**config.mk**
```make
export PLATFORM = asap7
export DESIGN_NAME = skid_rr_arbiter_flat
export DESIGN_NICKNAME = d
export VERILOG_FILES = /design/src/rtl/skid_rr_arbiter_pkg.sv /design/src/rtl/skid_rr_arbiter_if.sv /design/src/rtl/skid_rr_arbiter_hs_update.sv /design/src/rtl/skid_rr_arbiter.sv /design/src/flat_wrapper.sv
export SDC_FILE = /design/constraint.sdc
export NUM_CORES = 1
export LEC_CHECK = 0
export ABC_CLOCK_PERIOD_IN_PS = 407
export BUFFER_PORTS_ARGS = -buffer_cell BUFx2_ASAP7_75t_R
export CELL_PAD_IN_SITES_DETAIL_PLACEMENT = 0
export CELL_PAD_IN_SITES_GLOBAL_PLACEMENT = 1
export CORE_MARGIN = 1.2
export CORE_UTILIZATION = 45
export CORNER = TC
export CTS_CLUSTER_SIZE = 8
export DETAILED_ROUTE_END_ITERATION = 6
export GPL_TIMING_DRIVEN = 1
export PLACE_DENSITY = 0.85
export SYNTH_ARGS = -nofsm -noshare
export SYNTH_HDL_FRONTEND = slang
export SYNTH_SLANG_ARGS = --single-unit
```
**constraint.sdc**
```tcl
# times in ps, capacitances in fF
create_clock -name clock -period 407 [get_ports clock]
set_input_delay 20.35 -clock clock [delete_from_list [all_inputs] [get_ports clock]]
set_output_delay 20.35 -clock clock [all_outputs]
set_load 5 [all_outputs]
```
**src/rtl/skid_rr_arbiter_pkg.sv**
```systemverilog
// Shared definitions for the round-robin skid arbiter: FSM encoding and a
// constant clog2 used to validate parameter combinations at elaboration.
package skid_rr_arbiter_pkg;

    typedef enum logic {
        IDLE   = 1'b0,
        LOCKED = 1'b1
    } state_t;

    function automatic int clog2(input int value);
        int result = 0;
        for (int i = 0; i < 31; i++) begin
            if ((1 << i) < value) begin
                result = i + 1;
            end
        end
        return result;
    endfunction

endpackage

```
**src/rtl/skid_rr_arbiter_if.sv**
```systemverilog
// Bundle of the requester-side and downstream handshakes of the arbiter.
// Handshake rule for every valid/ready pair here: a word moves on a rising
// edge where valid and ready are both high; a producer holds valid and data
// stable until that edge, and valid never waits on ready.
interface skid_rr_arbiter_if #(
    parameter int WORD_WIDTH = 10,
    parameter int NUM_REQ    = 4,
    parameter int ID_WIDTH   = 2
);
    import skid_rr_arbiter_pkg::*;

    logic [NUM_REQ-1:0]            req_valid;
    logic [NUM_REQ-1:0]            req_ready;
    logic [NUM_REQ*WORD_WIDTH-1:0] req_data;
    logic                          output_valid;
    logic                          output_ready;
    logic [WORD_WIDTH-1:0]         output_data;
    logic [ID_WIDTH-1:0]           output_id;

    modport master (
        output req_valid, req_data, output_ready,
        input  req_ready, output_valid, output_data, output_id
    );

    modport slave (
        input  req_valid, req_data, output_ready,
        output req_ready, output_valid, output_data, output_id
    );

endinterface

```
**src/rtl/skid_rr_arbiter_hs_update.sv**
```systemverilog
// Two-entry pipeline skid buffer: one cycle from input transfer to o_valid,
// full throughput, and one extra word absorbed when i_ready drops.
module skid_rr_arbiter_hs_update #(
    parameter int WIDTH = 12
) (
    input  logic             clock,
    input  logic             clear,
    input  logic             i_valid,
    output logic             o_ready,
    input  logic [WIDTH-1:0] i_data,
    output logic             o_valid,
    input  logic             i_ready,
    output logic [WIDTH-1:0] o_data
);
    logic             r_main_valid;
    logic [WIDTH-1:0] r_main_data;
    logic             r_skid_valid;
    logic [WIDTH-1:0] r_skid_data;
    logic             w_in_fire;
    logic             w_main_free;

    // Ready comes straight from a register so upstream never sees a comb path.
    assign o_ready     = ~r_skid_valid;
    assign w_in_fire   = i_valid & ~r_skid_valid;
    assign w_main_free = ~r_main_valid | i_ready;
    assign o_valid     = r_main_valid;
    assign o_data      = r_main_data;

    always_ff @(posedge clock) begin
        if (clear) begin
            r_main_valid <= 1'b0;
            r_main_data  <= '0;
            r_skid_valid <= 1'b0;
            r_skid_data  <= '0;
        end else if (w_main_free) begin
            if (r_skid_valid) begin
                r_main_valid <= 1'b1;
                r_main_data  <= r_skid_data;
                r_skid_valid <= 1'b0;
            end else begin
                r_main_valid <= w_in_fire;
                if (w_in_fire) begin
                    r_main_data <= i_data;
                end
            end
        end else if (w_in_fire) begin
            r_skid_valid <= 1'b1;
            r_skid_data  <= i_data;
        end
    end

endmodule

```
**src/rtl/skid_rr_arbiter.sv**
```systemverilog
// Round-robin arbiter with bounded burst locking that funnels NUM_REQ
// requesters into one skid buffer stage, tagging each word with its source.
module skid_rr_arbiter
    import skid_rr_arbiter_pkg::*;
#(
    parameter int WORD_WIDTH = 10,
    parameter int NUM_REQ    = 4,
    parameter int ID_WIDTH   = 2,
    parameter int HOLD_MAX   = 4
) (
    input  logic                clock,
    input  logic                clear,
    skid_rr_arbiter_if.slave    bus,
    output state_t              o_state,
    output logic [ID_WIDTH-1:0] o_rr_ptr
);
    localparam int BURST_W = clog2(HOLD_MAX + 1);
    localparam int SKID_W  = WORD_WIDTH + ID_WIDTH;

    if (ID_WIDTH != clog2(NUM_REQ)) begin : g_bad_id_width
        $error("ID_WIDTH must equal clog2(NUM_REQ)");
    end
    if (NUM_REQ < 2 || HOLD_MAX < 1) begin : g_bad_sizes
        $error("NUM_REQ must be >= 2 and HOLD_MAX >= 1");
    end

    state_t              r_state, w_state_nxt;
    logic [ID_WIDTH-1:0] r_rr_ptr, w_rr_ptr_nxt;
    logic [ID_WIDTH-1:0] r_grant_q, w_grant_nxt;
    logic [BURST_W-1:0]  r_burst_cnt, w_burst_nxt;
    logic [NUM_REQ-1:0]  w_req_ready;
    logic                w_grant_valid;
    logic                w_skid_in_valid;
    logic                w_skid_in_ready;
    logic [SKID_W-1:0]   w_skid_in_data;
    logic                w_skid_out_valid;
    logic [SKID_W-1:0]   w_skid_out_data;
    logic                w_in_fire;
    logic [ID_WIDTH-1:0] w_release_ptr;
    logic [WORD_WIDTH-1:0] w_req_words [NUM_REQ];

    for (genvar g = 0; g < NUM_REQ; g++) begin : g_unpack
        assign w_req_words[g] = bus.req_data[g*WORD_WIDTH +: WORD_WIDTH];
    end

    // First valid requester at or after ptr, wrapping modulo NUM_REQ.
    function automatic logic [ID_WIDTH-1:0] rr_pick(input logic [NUM_REQ-1:0] valid,
                                                    input logic [ID_WIDTH-1:0] ptr);
        logic [ID_WIDTH-1:0] pick;
        logic [ID_WIDTH-1:0] idx;
        logic                found;
        int                  sum;
        pick  = ptr;
        found = 1'b0;
        for (int i = 0; i < NUM_REQ; i++) begin
            sum = int'(ptr) + i;
            if (sum >= NUM_REQ) begin
                sum = sum - NUM_REQ;
            end
            idx = ID_WIDTH'(sum);
            if (!found && valid[idx]) begin
                pick  = idx;
                found = 1'b1;
            end
        end
        return pick;
    endfunction

    assign w_release_ptr = (r_grant_q == ID_WIDTH'(NUM_REQ - 1)) ? '0 : r_grant_q + ID_WIDTH'(1);

    always_comb begin
        w_grant_valid   = bus.req_valid[r_grant_q];
        w_skid_in_valid = 1'b0;
        w_req_ready     = '0;
        w_skid_in_data  = {r_grant_q, w_req_words[r_grant_q]};
        // Nothing is accepted while clear is high, so a requester keeps its word.
        if (r_state == LOCKED && !clear) begin
            w_skid_in_valid         = w_grant_valid;
            w_req_ready[r_grant_q]  = w_skid_in_ready;
        end
        w_in_fire    = w_skid_in_valid & w_skid_in_ready;
        w_state_nxt  = r_state;
        w_rr_ptr_nxt = r_rr_ptr;
        w_grant_nxt  = r_grant_q;
        w_burst_nxt  = r_burst_cnt;
        case (r_state)
            IDLE: begin
                if (|bus.req_valid) begin
                    w_grant_nxt = rr_pick(bus.req_valid, r_rr_ptr);
                    w_burst_nxt = '0;
                    w_state_nxt = LOCKED;
                end
            end
            LOCKED: begin
                if (!w_grant_valid) begin
                    w_rr_ptr_nxt = w_release_ptr;
                    w_state_nxt  = IDLE;
                end else if (w_in_fire) begin
                    if (r_burst_cnt == BURST_W'(HOLD_MAX - 1)) begin
                        w_rr_ptr_nxt = w_release_ptr;
                        w_state_nxt  = IDLE;
                    end else begin
                        w_burst_nxt = r_burst_cnt + BURST_W'(1);
                    end
                end
            end
            default: w_state_nxt = IDLE;
        endcase
    end

    always_ff @(posedge clock) begin
        if (clear) begin
            r_state     <= IDLE;
            r_rr_ptr    <= '0;
            r_grant_q   <= '0;
            r_burst_cnt <= '0;
        end else begin
            r_state     <= w_state_nxt;
            r_rr_ptr    <= w_rr_ptr_nxt;
            r_grant_q   <= w_grant_nxt;
            r_burst_cnt <= w_burst_nxt;
        end
    end

    skid_rr_arbiter_hs_update #(
        .WIDTH (SKID_W)
    ) u_hs_update (
        .clock   (clock),
        .clear   (clear),
        .i_valid (w_skid_in_valid),
        .o_ready (w_skid_in_ready),
        .i_data  (w_skid_in_data),
        .o_valid (w_skid_out_valid),
        .i_ready (bus.output_ready),
        .o_data  (w_skid_out_data)
    );

    assign bus.req_ready    = w_req_ready;
    assign bus.output_valid = w_skid_out_valid & ~clear;
    assign bus.output_data  = clear ? '0 : w_skid_out_data[WORD_WIDTH-1:0];
    assign bus.output_id    = clear ? '0 : w_skid_out_data[SKID_W-1:WORD_WIDTH];
    assign o_state          = r_state;
    assign o_rr_ptr         = r_rr_ptr;

endmodule
```
**src/flat_wrapper.sv**
```systemverilog
// flat-port wrapper written by rule: the top's interface ports become plain ports
module skid_rr_arbiter_flat import skid_rr_arbiter_pkg::*;
#(
    parameter int WORD_WIDTH = 10,
    parameter int NUM_REQ    = 4,
    parameter int ID_WIDTH   = 2,
    parameter int HOLD_MAX   = 4
)
  (clock, clear, o_state, o_rr_ptr, bus_req_valid, bus_req_data, bus_output_ready, bus_req_ready, bus_output_valid, bus_output_data, bus_output_id);
  skid_rr_arbiter_if #(.WORD_WIDTH(WORD_WIDTH), .NUM_REQ(NUM_REQ), .ID_WIDTH(ID_WIDTH)) bus_i ();
  input  logic clock;
  input  logic clear;
  output state_t o_state;
  output logic [ID_WIDTH-1:0] o_rr_ptr;
  input wire logic [$bits(bus_i.req_valid)-1:0] bus_req_valid;
  input wire logic [$bits(bus_i.req_data)-1:0] bus_req_data;
  input wire logic [$bits(bus_i.output_ready)-1:0] bus_output_ready;
  output wire logic [$bits(bus_i.req_ready)-1:0] bus_req_ready;
  output wire logic [$bits(bus_i.output_valid)-1:0] bus_output_valid;
  output wire logic [$bits(bus_i.output_data)-1:0] bus_output_data;
  output wire logic [$bits(bus_i.output_id)-1:0] bus_output_id;
  assign bus_i.req_valid = bus_req_valid;
  assign bus_i.req_data = bus_req_data;
  assign bus_i.output_ready = bus_output_ready;
  assign bus_req_ready = bus_i.req_ready;
  assign bus_output_valid = bus_i.output_valid;
  assign bus_output_data = bus_i.output_data;
  assign bus_output_id = bus_i.output_id;
  skid_rr_arbiter #(.WORD_WIDTH(WORD_WIDTH), .NUM_REQ(NUM_REQ), .ID_WIDTH(ID_WIDTH), .HOLD_MAX(HOLD_MAX)) u_core (.clock(clock), .clear(clear), .bus(bus_i), .o_state(o_state), .o_rr_ptr(o_rr_ptr));
endmodule
```
# Word-level counts from Yosys, hierarchy flattened

Index checks and enable logic that the tools add are counted.
W data, S select, Z words.

Word-level logic and storage cells: 124
Output and inout port bits: 20
Flip-flop bits (word level): 34
Bits of input ports: 47

Reduce and logical (&&, ||, !) cells: 17
Muxes and demuxes: 61
Equal/unequal tests: 8
Add/subtract/negate cells: 9
Magnitude comparators: 11
Bitwise logic cells: 10

Operators with widths:

| operator              | count |
|---|---|
| $mux W2               | 21 |
| $mux W10              | 3 |
| $mux W12              | 2 |
| $mux W1               | 21 |
| $bmux W10 S2          | 1 |
| $lt A2 B3 Y1 const B  | 5 |
| $ge A3 B3 Y1 const B  | 4 |
| $mux W3               | 4 |
| $bmux W1 S2           | 5 |
| $ne A2 B2 Y1 const B  | 5 |
| $sub A2 B1 Y2 const B | 4 |
| $add A2 B2 Y3 const B | 2 |
| $pmux W3 S2           | 1 |
| $reduce_and A2 Y1     | 3 |
| $logic_and A1 B1 Y1   | 5 |
| $not A1 Y1            | 5 |
| $and A4 B4 Y4         | 1 |
| $logic_not A1 Y1      | 4 |
| $mux W4               | 1 |
| $reduce_and A4 Y1     | 1 |
| $reduce_or A4 Y1      | 1 |
| $add A2 B1 Y3 const B | 1 |
| $add A3 B1 Y3 const B | 1 |
| $eq A3 B2 Y1 const B  | 1 |
| other kinds (13)      | 14 |

# Depth between registers and ports, before layout

Gate-level depths: netlist of the first run.

Word-level depth: 22
Depth in mapped cells: 8
Gate-level depth less buffers: 5

# Cells and area by module

From an unflattened synthesis of the first run, not the netlist that was laid out.

Cells, all modules: 293
Area, all modules: 33.213 um2

Modules (own cells, without submodules):

| module                    | instances | area an instance (um2) | seq. area each (um2) | cells each |
|---|---|---|---|---|
| skid_rr_arbiter_hs_update | 1         | 17.161                 | 7.582                | 131 |
| skid_rr_arbiter           | 1         | 16.053                 | 2.333                | 162 |

# Worst setup path before layout of the first run

OpenSTA, ideal clock, no wires.

Path kind: reg-to-reg
Start point: reg u_core.r_grant_q[0]
End point: reg u_core.u_hs_update.r_main_data[0], in the netlist u_core.u_hs_update.o_data[0]
Path buffers: 2
Required time: 386.9 ps
Library setup time: 20.1 ps
Period minus slack after synthesis: 257.4 ps
Arrival: 237.3 ps
Stages on the path, launching flop included: 8
Slack: 149.6 ps
Cell sequence: DFFHQNx1 -> BUFx6f -> AND2x2 -> AOI211x1 -> OA31x2 -> BUFx3 -> OA21x2 -> AO21x1

Longest elaborated chain between the ends: 6
Elaborated cells on any way between the ends: 12
Those cells by class: mux (8); bitwise (2); reduce/logical (2)

Ends and longest elaborated chain:

| item                                                            | RTL line                                               | RTL |
|---|---|---|
| start: declaration                                              | skid_rr_arbiter.sv:29                                  | `logic [ID_WIDTH-1:0] r_grant_q, w_grant_nxt;` |
| start signal: assignment                                        | skid_rr_arbiter.sv:120                                 | `r_grant_q <= w_grant_nxt;` |
| $bmux W1 S2 or $not A2 Y3 (tied branches)                       | skid_rr_arbiter.sv:72, skid_rr_arbiter.sv:75           |  |
| $mux W1 (not written as such) or $bmux W10 S2 (tied branches)   | skid_rr_arbiter.sv:72, skid_rr_arbiter.sv:75           |  |
| $mux W1 or $mux W10 (tied branches)                             | skid_rr_arbiter.sv:77, skid_rr_arbiter.sv:75           |  |
| $and A1 B1 Y1 or $mux W10 (tied branches)                       | skid_rr_arbiter_hs_update.sv:24, skid_rr_arbiter.sv:75 |  |
| $reduce_bool A2 Y1 (no source line) or $mux W12 (tied branches) | n/a                                                    |  |
| $reduce_and A2 Y1 (no source line) or $mux W12 (tied branches)  | n/a                                                    |  |
| end signal: assignment                                          | skid_rr_arbiter_hs_update.sv:38                        | `r_main_data <= r_skid_data;` |
| end signal: assignment                                          | skid_rr_arbiter_hs_update.sv:43                        | `r_main_data <= i_data;` |
| end: declaration                                                | skid_rr_arbiter_hs_update.sv:16                        | `logic [WIDTH-1:0] r_main_data;` |

Several ways; a longest one is shown, not always the timed one. The select of a mux whose other input is x is not followed.
A chain may end at the register's enable or synchronous reset.

# Worst setup path after layout of the first run

Start point: reg u_core.r_grant_q[1]
End point: reg u_core.r_burst_cnt[1]

Longest elaborated chain between the ends: 6
Elaborated cells on any way between the ends: 7
Those cells by class: eq/ne (2); mux (3); bitwise (1); reduce/logical (1)

Ends and longest elaborated chain:

| item                                 | RTL line               | RTL |
|---|---|---|
| $bmux W1 S2 *                        | skid_rr_arbiter.sv:72  | `w_grant_valid = bus.req_valid[r_grant_q];` |
| $mux W1 (not written as such) *      | skid_rr_arbiter.sv:72  |  |
| $mux W1                              | skid_rr_arbiter.sv:77  | `if (r_state == LOCKED && !clear) begin` |
| $and A1 B1 Y1                        | skid_rr_arbiter.sv:81  | `w_in_fire = w_skid_in_valid & w_skid_in_ready;` |
| $ne A2 B2 Y1 (no source line)        | n/a                    |  |
| $reduce_and A4 Y1 (no source line) * | n/a                    |  |
| end signal: assignment               | skid_rr_arbiter.sv:121 | `r_burst_cnt <= w_burst_nxt;` |
| end: declaration                     | skid_rr_arbiter.sv:30  | `logic [BURST_W-1:0] r_burst_cnt, w_burst_nxt;` |

Mark *: on every way between the ends. The rest lies on a longest branch, timed or not. The select of a mux whose other input is x is not followed.

==> summary.md, run 1 <==
| Metric | Value |
|---|---|
| Top cells by area, synth | DFFHQNx1 (28%), NOR2x1 (7.4%), AO21x1 (7.1%), OA211x2 (6.6%), AOI211x1 (6.4%) |
| Synth Flop Type | DFFHQNx1 |
| Worst Reg-to-Reg Cells | 6 |
| Pin count of the biggest net entering global routing | 34 |
| Simple-gate area share of the yosys netlist | 21.74% |
| IO Pins | 67 |
| Hold Crit Start | bus_output_ready |
| Flop2flop setup slack | 93 ps |
| Synth cell types | 30 |
| Post-CTS Repair Setup Buffers | 0 |
| Seq pwr share | 39.8% |
| Final period util | 77.19% |
| Psw | 93.33 uW |
| First-pass GRT wire length | 1244 um |
| Total GRT Usage | 7.486% |
| RePlAce Congestion | 0.5435 |
| Sw Ratio | 33.52% |
| Async SR Flop Fraction | 0% |
| Internal | 185.1 uW |
| Clock Pin Slew Worst Setup and Hold Paths | 32 ps |
| Adder-Cell Fraction of Synth Area | 0% |
| Die height | 11.29 um |
| Largest family of logic cells by synthesized area | compound AO/OA/AOI/OAI gates |
| # Max-Cap Violations | 0 |
| Post-synthesis sequential area ratio | 27.89% |
| Starting Density | 46.74% |
| RSZ-0062 raised after global routing | no |
| Post-CTS Resized | 0 |
| Mapped Avg Cell Area | 0.1230 sq um |
| Post-synthesis cell area | 35.55 sq um |
| DIE WIDTH | 11.29 um |
| Crit path kind | reg -> reg |
| Critical Path End Type | register |
| Worst hold path class | in -> reg |
| CTS root buf | BUFx2 |
| CP required | 443 ps |
| Gate count of the mapped netlist | 289 |
| IO Port Bufs | 66 |
| Via density per instance | 6.942 |
| Warnings, synthesis | 1 |
| Fillers | 457 |
| Routed wire length | 773 um |
| Post-synthesis cell type with the largest combined area | DFFHQNx1 |
| Synth top area share | 27.89% |
| Inserted Clock Buffers | 5 |
| Run status | completed |
| CTS sink count | 34 |
| Post-synthesis compound-gate area fraction | 40.81% |
| Final net count | 396 |
| R2R Path End | u_core.r_burst_cnt[1] |
| Clock skew | 3.751 ps |
| Pwr dens | 6677 nW/um^2 |
| Share of layout cells above drive strength 1 | 43.71% |
| DR iter-0 viols | 148 |
| Core area | 76.05 sq um |
| CP Max Fanout | 14 |
| CTS H-tree lvls | 2 |
| Syn-to-layout area delta | 17.31% |
| Total Neg Setup Slack | 0 ps |
| Slew headroom | 60.09% |
| Critical Path Start Type | register |
| Grt ovf | 0 |
| Worst r2r src | u_core.r_grant_q[1] |
| Synth top cells by count | DFFHQNx1 (34), NOR2x1 (30), AO21x1 (29) |
| Fin crit period | 314.2 ps |
| Hold depth | 4 |
| Synth Register Bits | 34 |
| Hold violation count in the final report | 0 |
| Max Clk Rate | 3.183 GHz |
| Max-slew violations | 0 |
| Clock buffer depth | 2 |
| Most frequent cell after synthesis | DFFHQNx1 |
| Num rows | 32 |
| Gate power share | 37.5% |
| DR pass1 iterations | 4 |
| P_leak | 34.66 nW |
| Total number of vias | 2874 |
| Final HPWL DP | 599 um |
| Xor/xnor share of the synthesized area | 0.4512% |
| Tot Pwr | 278.4 uW |
| Post-Syn Nets | 336 |
| Final setup vio count | 0 |
| Vias in the first global route | 2760 |
| Clock Latency Late Sink | 51 ps |
| Antenna Violating Nets Remaining | 0 |
| Die Area | 127.4 sq um |
| Arrival @ worst endpoint | 350 ps |
| # DRC | 0 |
| CTS Hold Buffers Added | 2 |
| Measured slew at the worst slew-check pin | 127.7 ps |
| Antenna diode count | 0 |
| WL/cell | 1.867 um |
| VDD IR max | 0.001789 V |
| WHS Endpoint | u_core.u_hs_update.r_skid_valid |
| TritonCTS clock tree | built |
| Clk pwr share | 22.7% |
[registers in the layout, summed over array words and instances, names as in the netlist]
name and flops:
u_core.u_hs_update.o_data 12, u_core.u_hs_update.r_skid_data 12, u_core.r_burst_cnt 3, u_core.o_rr_ptr 2, u_core.r_grant_q 2, u_core.o_state 1
u_core.u_hs_update.o_valid 1, u_core.u_hs_update.r_skid_valid 1
[placed cells by master, fill, tap and decap left out, types with 2 or more instances in the layout]
cell | netlist | final
BUFx3 | 2 | 7
INVx1 | 26 | 26
NOR2x1 | 30 | 30
BUFx2 | 16 | 74
NAND2x1 | 16 | 16
OR2x2 | 8 | 8
AO21x1 | 29 | 29
AO32x1 | 3 | 3
AND3x1 | 15 | 15
AND2x2 | 9 | 9
AOI221x1 | 2 | 2
OA31x2 | 2 | 2
AO222x2 | 7 | 7
OR3x1 | 3 | 3
OA211x2 | 20 | 20
AOI211x1 | 13 | 13
AOI21x1 | 6 | 6
OA21x2 | 19 | 19
AO221x1 | 7 | 7
OAI21x1 | 11 | 11
DFFHQNx1 | 34 | 34
[layer usage]
layer | track usage, % | wire (um) | share of wire (%) | vias to the layer above
M7 | 0 | 0 | 0 | -
M6 | 0 | 0 | 0 | 0
M5 | 2.595 | 35 | 4.5 | 0
M4 | 2.280 | 71 | 9.2 | 37
M3 | 14.04 | 359 | 46 | 179
M2 | 17.52 | 307 | 40 | 1500
M1 | - | - | - | 1158
[worst max path at each step]
stage                                    from                                 end  slack [ps]  cells after the start
after floorplan           u_core.r_grant_q[0]        u_core.u_hs_update.o_data[0]         150                      7
after global placement    u_core.r_grant_q[1]  u_core.u_hs_update.r_skid_data[11]         106                      5
after detailed placement  u_core.r_grant_q[1]  u_core.u_hs_update.r_skid_data[10]         101                      5
after CTS                 u_core.r_grant_q[1]               u_core.r_burst_cnt[1]          94                      6
after global routing      u_core.r_grant_q[1]        u_core.u_hs_update.o_data[7]          82                      6
final                     u_core.r_grant_q[1]               u_core.r_burst_cnt[1]          93                      6
[stage by stage]
stage	worst slack, ps	hold WS [ps]	area, sq um	instances	util [%]
finish	92.84	7.548	41.70	414	54.83
global route	81.66	6.063	41.70	414	54.83
CTS	93.92	7.033	41.70	414	54.83
detailed placement	100.9	52.06	40.79	404	53.64
global placement	105.8	52.66	40.79	404	53.64
floorplan	149.6	28.66	35.55	289	-
[logic make-up (layout without fill, tap and decap cells)]
| kind of cell | after synthesis | after routing |
|---|---|---|
| buffers and inverters | 49 | 110 |
| flip-flops | 34 | 34 |
| AO/OA/AOI/OAI | 119 | 119 |
| XOR/XNOR | 1 | 1 |
| AND/OR/NAND/NOR | 86 | 86 |
[critical path, cell delays in order (launching register included)]
cell and delay [ps]:
DFFHQNx1 80, AND2x2 51, AND2x2 29, AO32x1 48, BUFx3 40, AO21x1 32, AOI221x1 17
[area by class of cell]
class | count | area, sq um | share of cell area, %
multi-input combinational | 206 | 22.39 | 53.71
timing repair buffer | 75 | 5.570 | 13.36
inverter | 27 | 1.196 | 2.867
tap | 64 | 1.866 | 4.476
sequential | 34 | 9.914 | 23.78
clock buffer | 8 | 0.7582 | 1.818
[power by group through the flow]
stage	combinational, mW	clock [mW]	sequential [mW]
after global routing	0.110	0.0665	0.111
after CTS	0.105	0.0634	0.111
after detailed placement	0.104	0	0.115
after floorplan	0.0880	0	0.114
after global placement	0.104	0	0.115
final	0.104	0.0632	0.111
Power figures use the tool's default switching activity.
==> inputs of run 2 (changes only) <==
- ABC_CLOCK_PERIOD_IN_PS: 407 -> 320
- CORE_UTILIZATION: 45 -> 42
- PLACE_DENSITY: 0.85 -> 0.8
- clock period: 407 -> 320 ps (I/O delays scaled with it)
==> run 2 against run 1 <==
Final area rose by 2.2%. Worst setup slack got worse by 69 ps. Utilization fell by 2.4 points. Register-to-register slack got worse by 69 ps. Clock-buffer cell count did not move.
==> summary.md, run 2 (same netlist as run 1, synthesis figures left out) <==
| Metric | Value |
|---|---|
| Run status | completed |
| DR iter-0 viols | 94 (-36%) |
| # DRC | 0 (unchanged) |
| CP Max Fanout | 17 (+3) |
| Worst hold path class | in -> reg |
| Slew headroom | 49.14% (-11 points) |
| Antenna Violating Nets Remaining | 0 (unchanged) |
| Arrival @ worst endpoint | 349 ps (-2 ps) |
| Commonest non-fill, non-tap cell in the layout | BUFx2 |
| Pwr dens | 9097 nW/um^2 (+36%) |
| Internal | 265.6 uW (+44%) |
| Num rows | 33 (+3.1%) |
| Measured slew at the worst slew-check pin | 162.7 ps (+35.05 ps) |
| Clock buffer depth | 2 (unchanged) |
| CP required | 373 ps (-71 ps) |
| RePlAce Congestion | 0.5477 (+0.77%) |
| M2 WL | 330 um (+7.5%) |
| Psw | 122.1 uW (+31%) |
| Fillers | 493 (+7.9%) |
| Max-slew violations | 0 (unchanged) |
| Share of layout cells above drive strength 1 | 44.51% (+0.79 points) |
| Flop2flop setup slack | 24 ps (-69 ps) |
| Total Neg Setup Slack | 0 ps (unchanged) |
| Final setup vio count | 0 (unchanged) |
| Pin count of the biggest net entering global routing | 41 (+21%) |
| Fin crit period | 296.4 ps (-17.77 ps) |
| Inserted Clock Buffers | 5 (unchanged) |
| CTS root buf | BUFx2 |
| VDD IR max | 0.002313 V (+29%) |
| First-pass GRT wire length | 1265 um (+1.7%) |
| CTS sink count | 34 (unchanged) |
| Final net count | 401 (+1.3%) |
| Starting Density | 43.72% (-3.0 points) |
| DR pass1 iterations | 4 (unchanged) |
| WL/cell | 1.853 um (-0.77%) |
| Via density per instance | 6.789 (-2.2%) |
| Critical Path End Type | register |
| IO Port Bufs | 66 (unchanged) |
| Critical Path Start Type | register |
| Seq pwr share | 36.3% (-3.5 points) |
| Crit path kind | reg -> reg |
| Core area | 81.31 sq um (+6.9%) |
| Gate power share | 35.2% (-2.3 points) |
| Commonest non-fill, non-tap cells in the layout | BUFx2 (73), DFFHQNx1 (34), NOR2x1 (30) |
| IO Pins | 67 (unchanged) |
| Final HPWL DP | 594.6 um (-0.73%) |
| Clk pwr share | 28.6% (+5.9 points) |
| Vias in the first global route | 2765 (+0.18%) |
| RSZ-0062 raised after global routing | no |
| TritonCTS clock tree | built |
| DIE WIDTH | 11.60 um (+2.8%) |
| Die Area | 134.5 sq um (+5.6%) |
| Tot Pwr | 387.7 uW (+39%) |
| Clock skew | 3.800 ps (+0.04911 ps) |
| Grt ovf | 0 (unchanged) |
| Syn-to-layout area delta | 19.89% |
| CTS H-tree lvls | 2 (unchanged) |
| Antenna diode count | 0 (unchanged) |
| Final period util | 92.62% (+15 points) |
| Sw Ratio | 31.48% (-2.0 points) |
| Hold violation count in the final report | 0 (unchanged) |
| Clock Latency Late Sink | 52 ps (about the same) |
| P_leak | 36.19 nW (+4.4%) |
| Clock Pin Slew Worst Setup and Hold Paths | 34 ps (+2 ps) |
| Wire length on M4 | 80 um (+13%) |
| M3 wire length | 334 um (-7.0%) |
| # Max-Cap Violations | 0 (unchanged) |
| Die height | 11.60 um (+2.8%) |
| Total GRT Usage | 7.071% (-0.41 points) |
| Max Clk Rate | 3.374 GHz (+6.0%) |
| Routed wire length | 780 um (+0.91%) |
| Total number of vias | 2858 (-0.56%) |
[run 2: metal layers]
layer | share of wire (%) | up-vias | global-route usage (%)
M7 | 0 | - | 0
M4 | 10 | 36 | 2.501
M1 | - | 1168 | -
M2 | 42 | 1491 | 16.88
M5 | 4.5 | 0 | 2.398
M3 | 43 | 163 | 12.88
M6 | 0 | 0 | 0
[run 2: final timing paths]
| check | startpoint | end | depth (start not counted) |
|---|---|---|---|
| worst max-delay path | u_core.r_grant_q[1] | u_core.u_hs_update.o_data[8] | 6 |
| worst min-delay path | bus_output_ready | u_core.u_hs_update.o_valid | 4 |
| worst max register to register | u_core.r_grant_q[1] | u_core.u_hs_update.o_data[8] | 6 |
| worst min register to register | u_core.u_hs_update.r_skid_data[5] | u_core.u_hs_update.r_skid_data[5] | 1 |
[run 2: repair_timing]
action,CTS,global route
setup buffers,0,0
resized for setup,0,0
endpoints found under the hold margin,2,0
endpoints found under the setup margin,0,0
hold buffers,2,0
[run 2: through the flow]
stage	instance area [sq um]	hold slack, ps	instances	worst slack [ps]	util (%)
floorplan	35.55	24.31	289	62.57	-
global placement	41.35	45.51	411	34.06	50.85
detailed placement	41.35	45.09	411	28.12	50.85
CTS	42.62	3.969	421	23.09	52.41
global route	42.62	3.481	421	8.377	52.41
finish	42.62	4.310	421	23.61	52.41
[run 2: power by group through the flow]
stage                     clock network (mW)  registers [mW]  logic, mW
after floorplan                            0           0.145      0.112
after global placement                     0           0.146      0.136
after detailed placement                   0           0.146      0.136
after CTS                              0.111           0.141      0.137
after global routing                   0.115           0.141      0.143
final                                  0.111           0.141      0.136
[run 2: worst max-delay path, stage by stage (launching register included)]
cell and delay (ps):
DFFHQNx1 73, INVx1 18, BUFx3 31, AOI211x1 26, OA31x2 61, NOR2x1 50
AO21x1 34
[run 2: area by class of cell]
| type | count | area [sq um] | share of cell area (%) |
|---|---|---|---|
| Tap cell | 66 | 1.925 | 4.516 |
| Multi-Input combinational cell | 206 | 22.39 | 52.55 |
| Timing Repair Buffer | 80 | 6.065 | 14.23 |
| Clock buffer | 8 | 1.123 | 2.634 |
| Inverter | 27 | 1.196 | 2.805 |
| Sequential cell | 34 | 9.914 | 23.26 |
==> inputs of run 3 (changes only) <==
- CORE_UTILIZATION: 42 -> 25
- PLACE_DENSITY: 0.8 -> 0.52
==> run 3 against run 2 <==
Critical endpoint is now u_core.u_hs_update.o_data[0]. Via count rose by 2.1%. Highest routed layer unchanged. Worst setup slack got worse by 2.3 ps. First-iteration DRC count fell by 11%. Die area rose by 53%. Largest cell class unchanged. Clock skew fell by 1.0 ps. Clock power fell by 25%. Worst hold slack improved by 0.39 ps. Sequential share of layout area fell by 0.077 points.
==> summary.md, run 3 (same netlist as run 1, synthesis figures left out) <==
| Metric | Value |
|---|---|
| VDD IR max | 0.001857 V (-20%) |
| Critical Path Start Type | register |
| Sw Ratio | 34.53% (+3.0 points) |
| Die height | 14.32 um (+23%) |
| Internal | 236.4 uW (-11%) |
| Worst r2r src | u_core.r_grant_q[1] |
| Hold violation count in the final report | 0 (unchanged) |
| Worst Reg-to-Reg Cells | 6 (unchanged) |
| Commonest non-fill, non-tap cells in the layout | BUFx2 (71), DFFHQNx1 (33), NOR2x1 (30) |
| Crit. Startpoint | u_core.r_grant_q[1] |
| Pre-CTS setup slack | 25.68 ps (-2.445 ps) |
| # Max-Cap Violations | 0 (unchanged) |
| Gate power share | 37.9% (+2.7 points) |
| Inserted Clock Buffers | 5 (unchanged) |
| Worst Slack Setup Final | 21.35 ps (-2.252 ps) |
| Clock Pin Slew Worst Setup and Hold Paths | 22 ps (-12 ps) |
| Die Area | 205.2 sq um (+53%) |
| Syn-to-layout area delta | 20.47% |
| Final net count | 401 (unchanged) |
| First-pass GRT wire length | 1442 um (+14%) |
| Run status | completed |
| Clock Latency Late Sink | 56 ps (+3 ps) |
| Cells after DPL | 428 (+4.1%) |
| Share of layout cells above drive strength 1 | 44.79% (+0.28 points) |
| WHS Endpoint | u_core.u_hs_update.o_valid |
| Grt ovf | 0 (unchanged) |
| Pin count of the biggest net entering global routing | 37 (-9.8%) |
| Commonest non-fill, non-tap cell in the layout | BUFx2 |
| WHS | 4.702 ps (+0.3913 ps) |
| Fillers | 677 (+37%) |
| Num rows | 43 (+30%) |
| Vias in the first global route | 2733 (-1.2%) |
| P_leak | 35.42 nW (-2.1%) |
| Flop2flop setup slack | 21 ps (-2 ps) |
| Routed wire length | 940 um (+21%) |
| Post-Layout Cell Count | 441 (+4.8%) |
| Fin crit period | 298.6 ps (+2.252 ps) |
| Antenna diode count | 0 (unchanged) |
| Hold Crit Start | bus_output_ready |
| Clock skew | 2.777 ps (-1.023 ps) |
| DP Area | 41.68 sq um (+0.81%) |
| IO Pins | 67 (unchanged) |
| CP Max Fanout | 17 (unchanged) |
| Multi-input gate area | 22.39 sq um (unchanged) |
| R2R Path End | u_core.u_hs_update.o_data[0] |
| Via density per instance | 6.615 (-2.6%) |
| Measured slew at the worst slew-check pin | 138.9 ps (-23.83 ps) |
| Clock buffer depth | 2 (unchanged) |
| Post-CTS Repair Setup Buffers | 0 (unchanged) |
| Arrival @ worst endpoint | 351 ps (+2 ps) |
| DR iter-0 viols | 84 (-11%) |
| Max-slew violations | 0 (unchanged) |
| Final period util | 93.33% (+0.70 points) |
| # DRC | 0 (unchanged) |
| Register area | 9.929 sq um (+0.15%) |
| IO Port Bufs | 66 (unchanged) |
| DR pass1 iterations | 3 (-1) |
| RSZ-0062 raised after global routing | no |
| Critical Path End Type | register |
| Final setup vio count | 0 (unchanged) |
| Clk pwr share | 23.0% (-5.6 points) |
| Core area | 137.9 sq um (+70%) |
| Antenna Violating Nets Remaining | 0 (unchanged) |
| CP required | 372 ps (about the same) |
| DIE WIDTH | 14.32 um (+23%) |
| WL/cell | 2.132 um (+15%) |
| Seq pwr share | 39.1% (+2.8 points) |
| Hold depth | 4 (unchanged) |
| Worst hold path class | in -> reg |
| Total number of vias | 2917 (+2.1%) |
| Max Clk Rate | 3.348 GHz (-0.75%) |
| Crit path kind | reg -> reg |
| Psw | 124.7 uW (+2.2%) |
| Total Neg Setup Slack | 0 ps (unchanged) |
| CTS root buf | BUFx4 |
| Starting Density | 25.77% (-18 points) |
| Pwr dens | 8433 nW/um^2 (-7.3%) |
| Total GRT Usage | 5.505% (-1.6 points) |
| Cell area after layout | 42.82 sq um (+0.48%) |
| CTS sink count | 34 (unchanged) |
| RePlAce Congestion | 0.5251 (-4.1%) |
| Final HPWL DP | 701.1 um (+18%) |
| CTS H-tree lvls | 2 (unchanged) |
| TritonCTS clock tree | built |
| Slew headroom | 56.59% (+7.4 points) |
run 3: power by group through the flow:
| stage | clock network (mW) | registers [mW] | logic (mW) |
|---|---|---|---|
| floorplan | 0 | 0.145 | 0.112 |
| global placement | 0 | 0.147 | 0.137 |
| detailed placement | 0 | 0.147 | 0.137 |
| CTS | 0.0854 | 0.141 | 0.138 |
| global route | 0.0886 | 0.142 | 0.145 |
| finish | 0.0829 | 0.141 | 0.137 |
run 3: routing by layer:
layer | global-route usage (%) | vias up | wire [um] | part of all wire (%)
M7 | 0 | - | 0 | 0
M6 | 0 | 0 | 0 | 0
M5 | 1.549 | 0 | 28 | 3.0
M4 | 2.475 | 31 | 83 | 8.8
M3 | 9.292 | 142 | 382 | 41
M2 | 13.72 | 1576 | 445 | 47
M1 | - | 1168 | - | -
run 3: critical path, cell delays in order, from the launching register on:
cell      delay (ps)
DFFHQNx1          70
INVx1             17
BUFx3             31
AOI211x1          26
OA31x2            60
NOR2x1            50
AO21x1            36
run 3: worst max path at each step:
stage,to
global route,u_core.u_hs_update.o_data[7]
CTS,u_core.u_hs_update.o_data[0]
detailed placement,u_core.u_hs_update.o_data[0]
floorplan,u_core.u_hs_update.o_data[0]
finish,u_core.u_hs_update.o_data[0]
global placement,u_core.u_hs_update.o_data[0]
run 3: timing repair:
item | 4_1_cts | 5_1_grt
hold endpoints to repair | 6 | 0
gates resized for setup | 0 | 0
hold buffers | 5 | 0
setup endpoints to repair | 0 | 0
run 3: final cells by class:
class                   instances  area share [%]
repair buffers                 80           14.06
flip-flops and latches         34           23.19
clock inverters                 2          0.3405
inverters                      27           2.792
multi-input cells             206           52.30
clock buffers                   6           1.464
well taps                      86           5.856
run 3: through the flow:
| step | power (mW) | util [%] |
|---|---|---|
| global route | 0.3750 | 31.05 |
| detailed placement | 0.2837 | 30.22 |
| finish | 0.3611 | 31.05 |
| global placement | 0.2840 | 30.22 |
| CTS | 0.3650 | 31.05 |
| floorplan | 0.2572 | - |
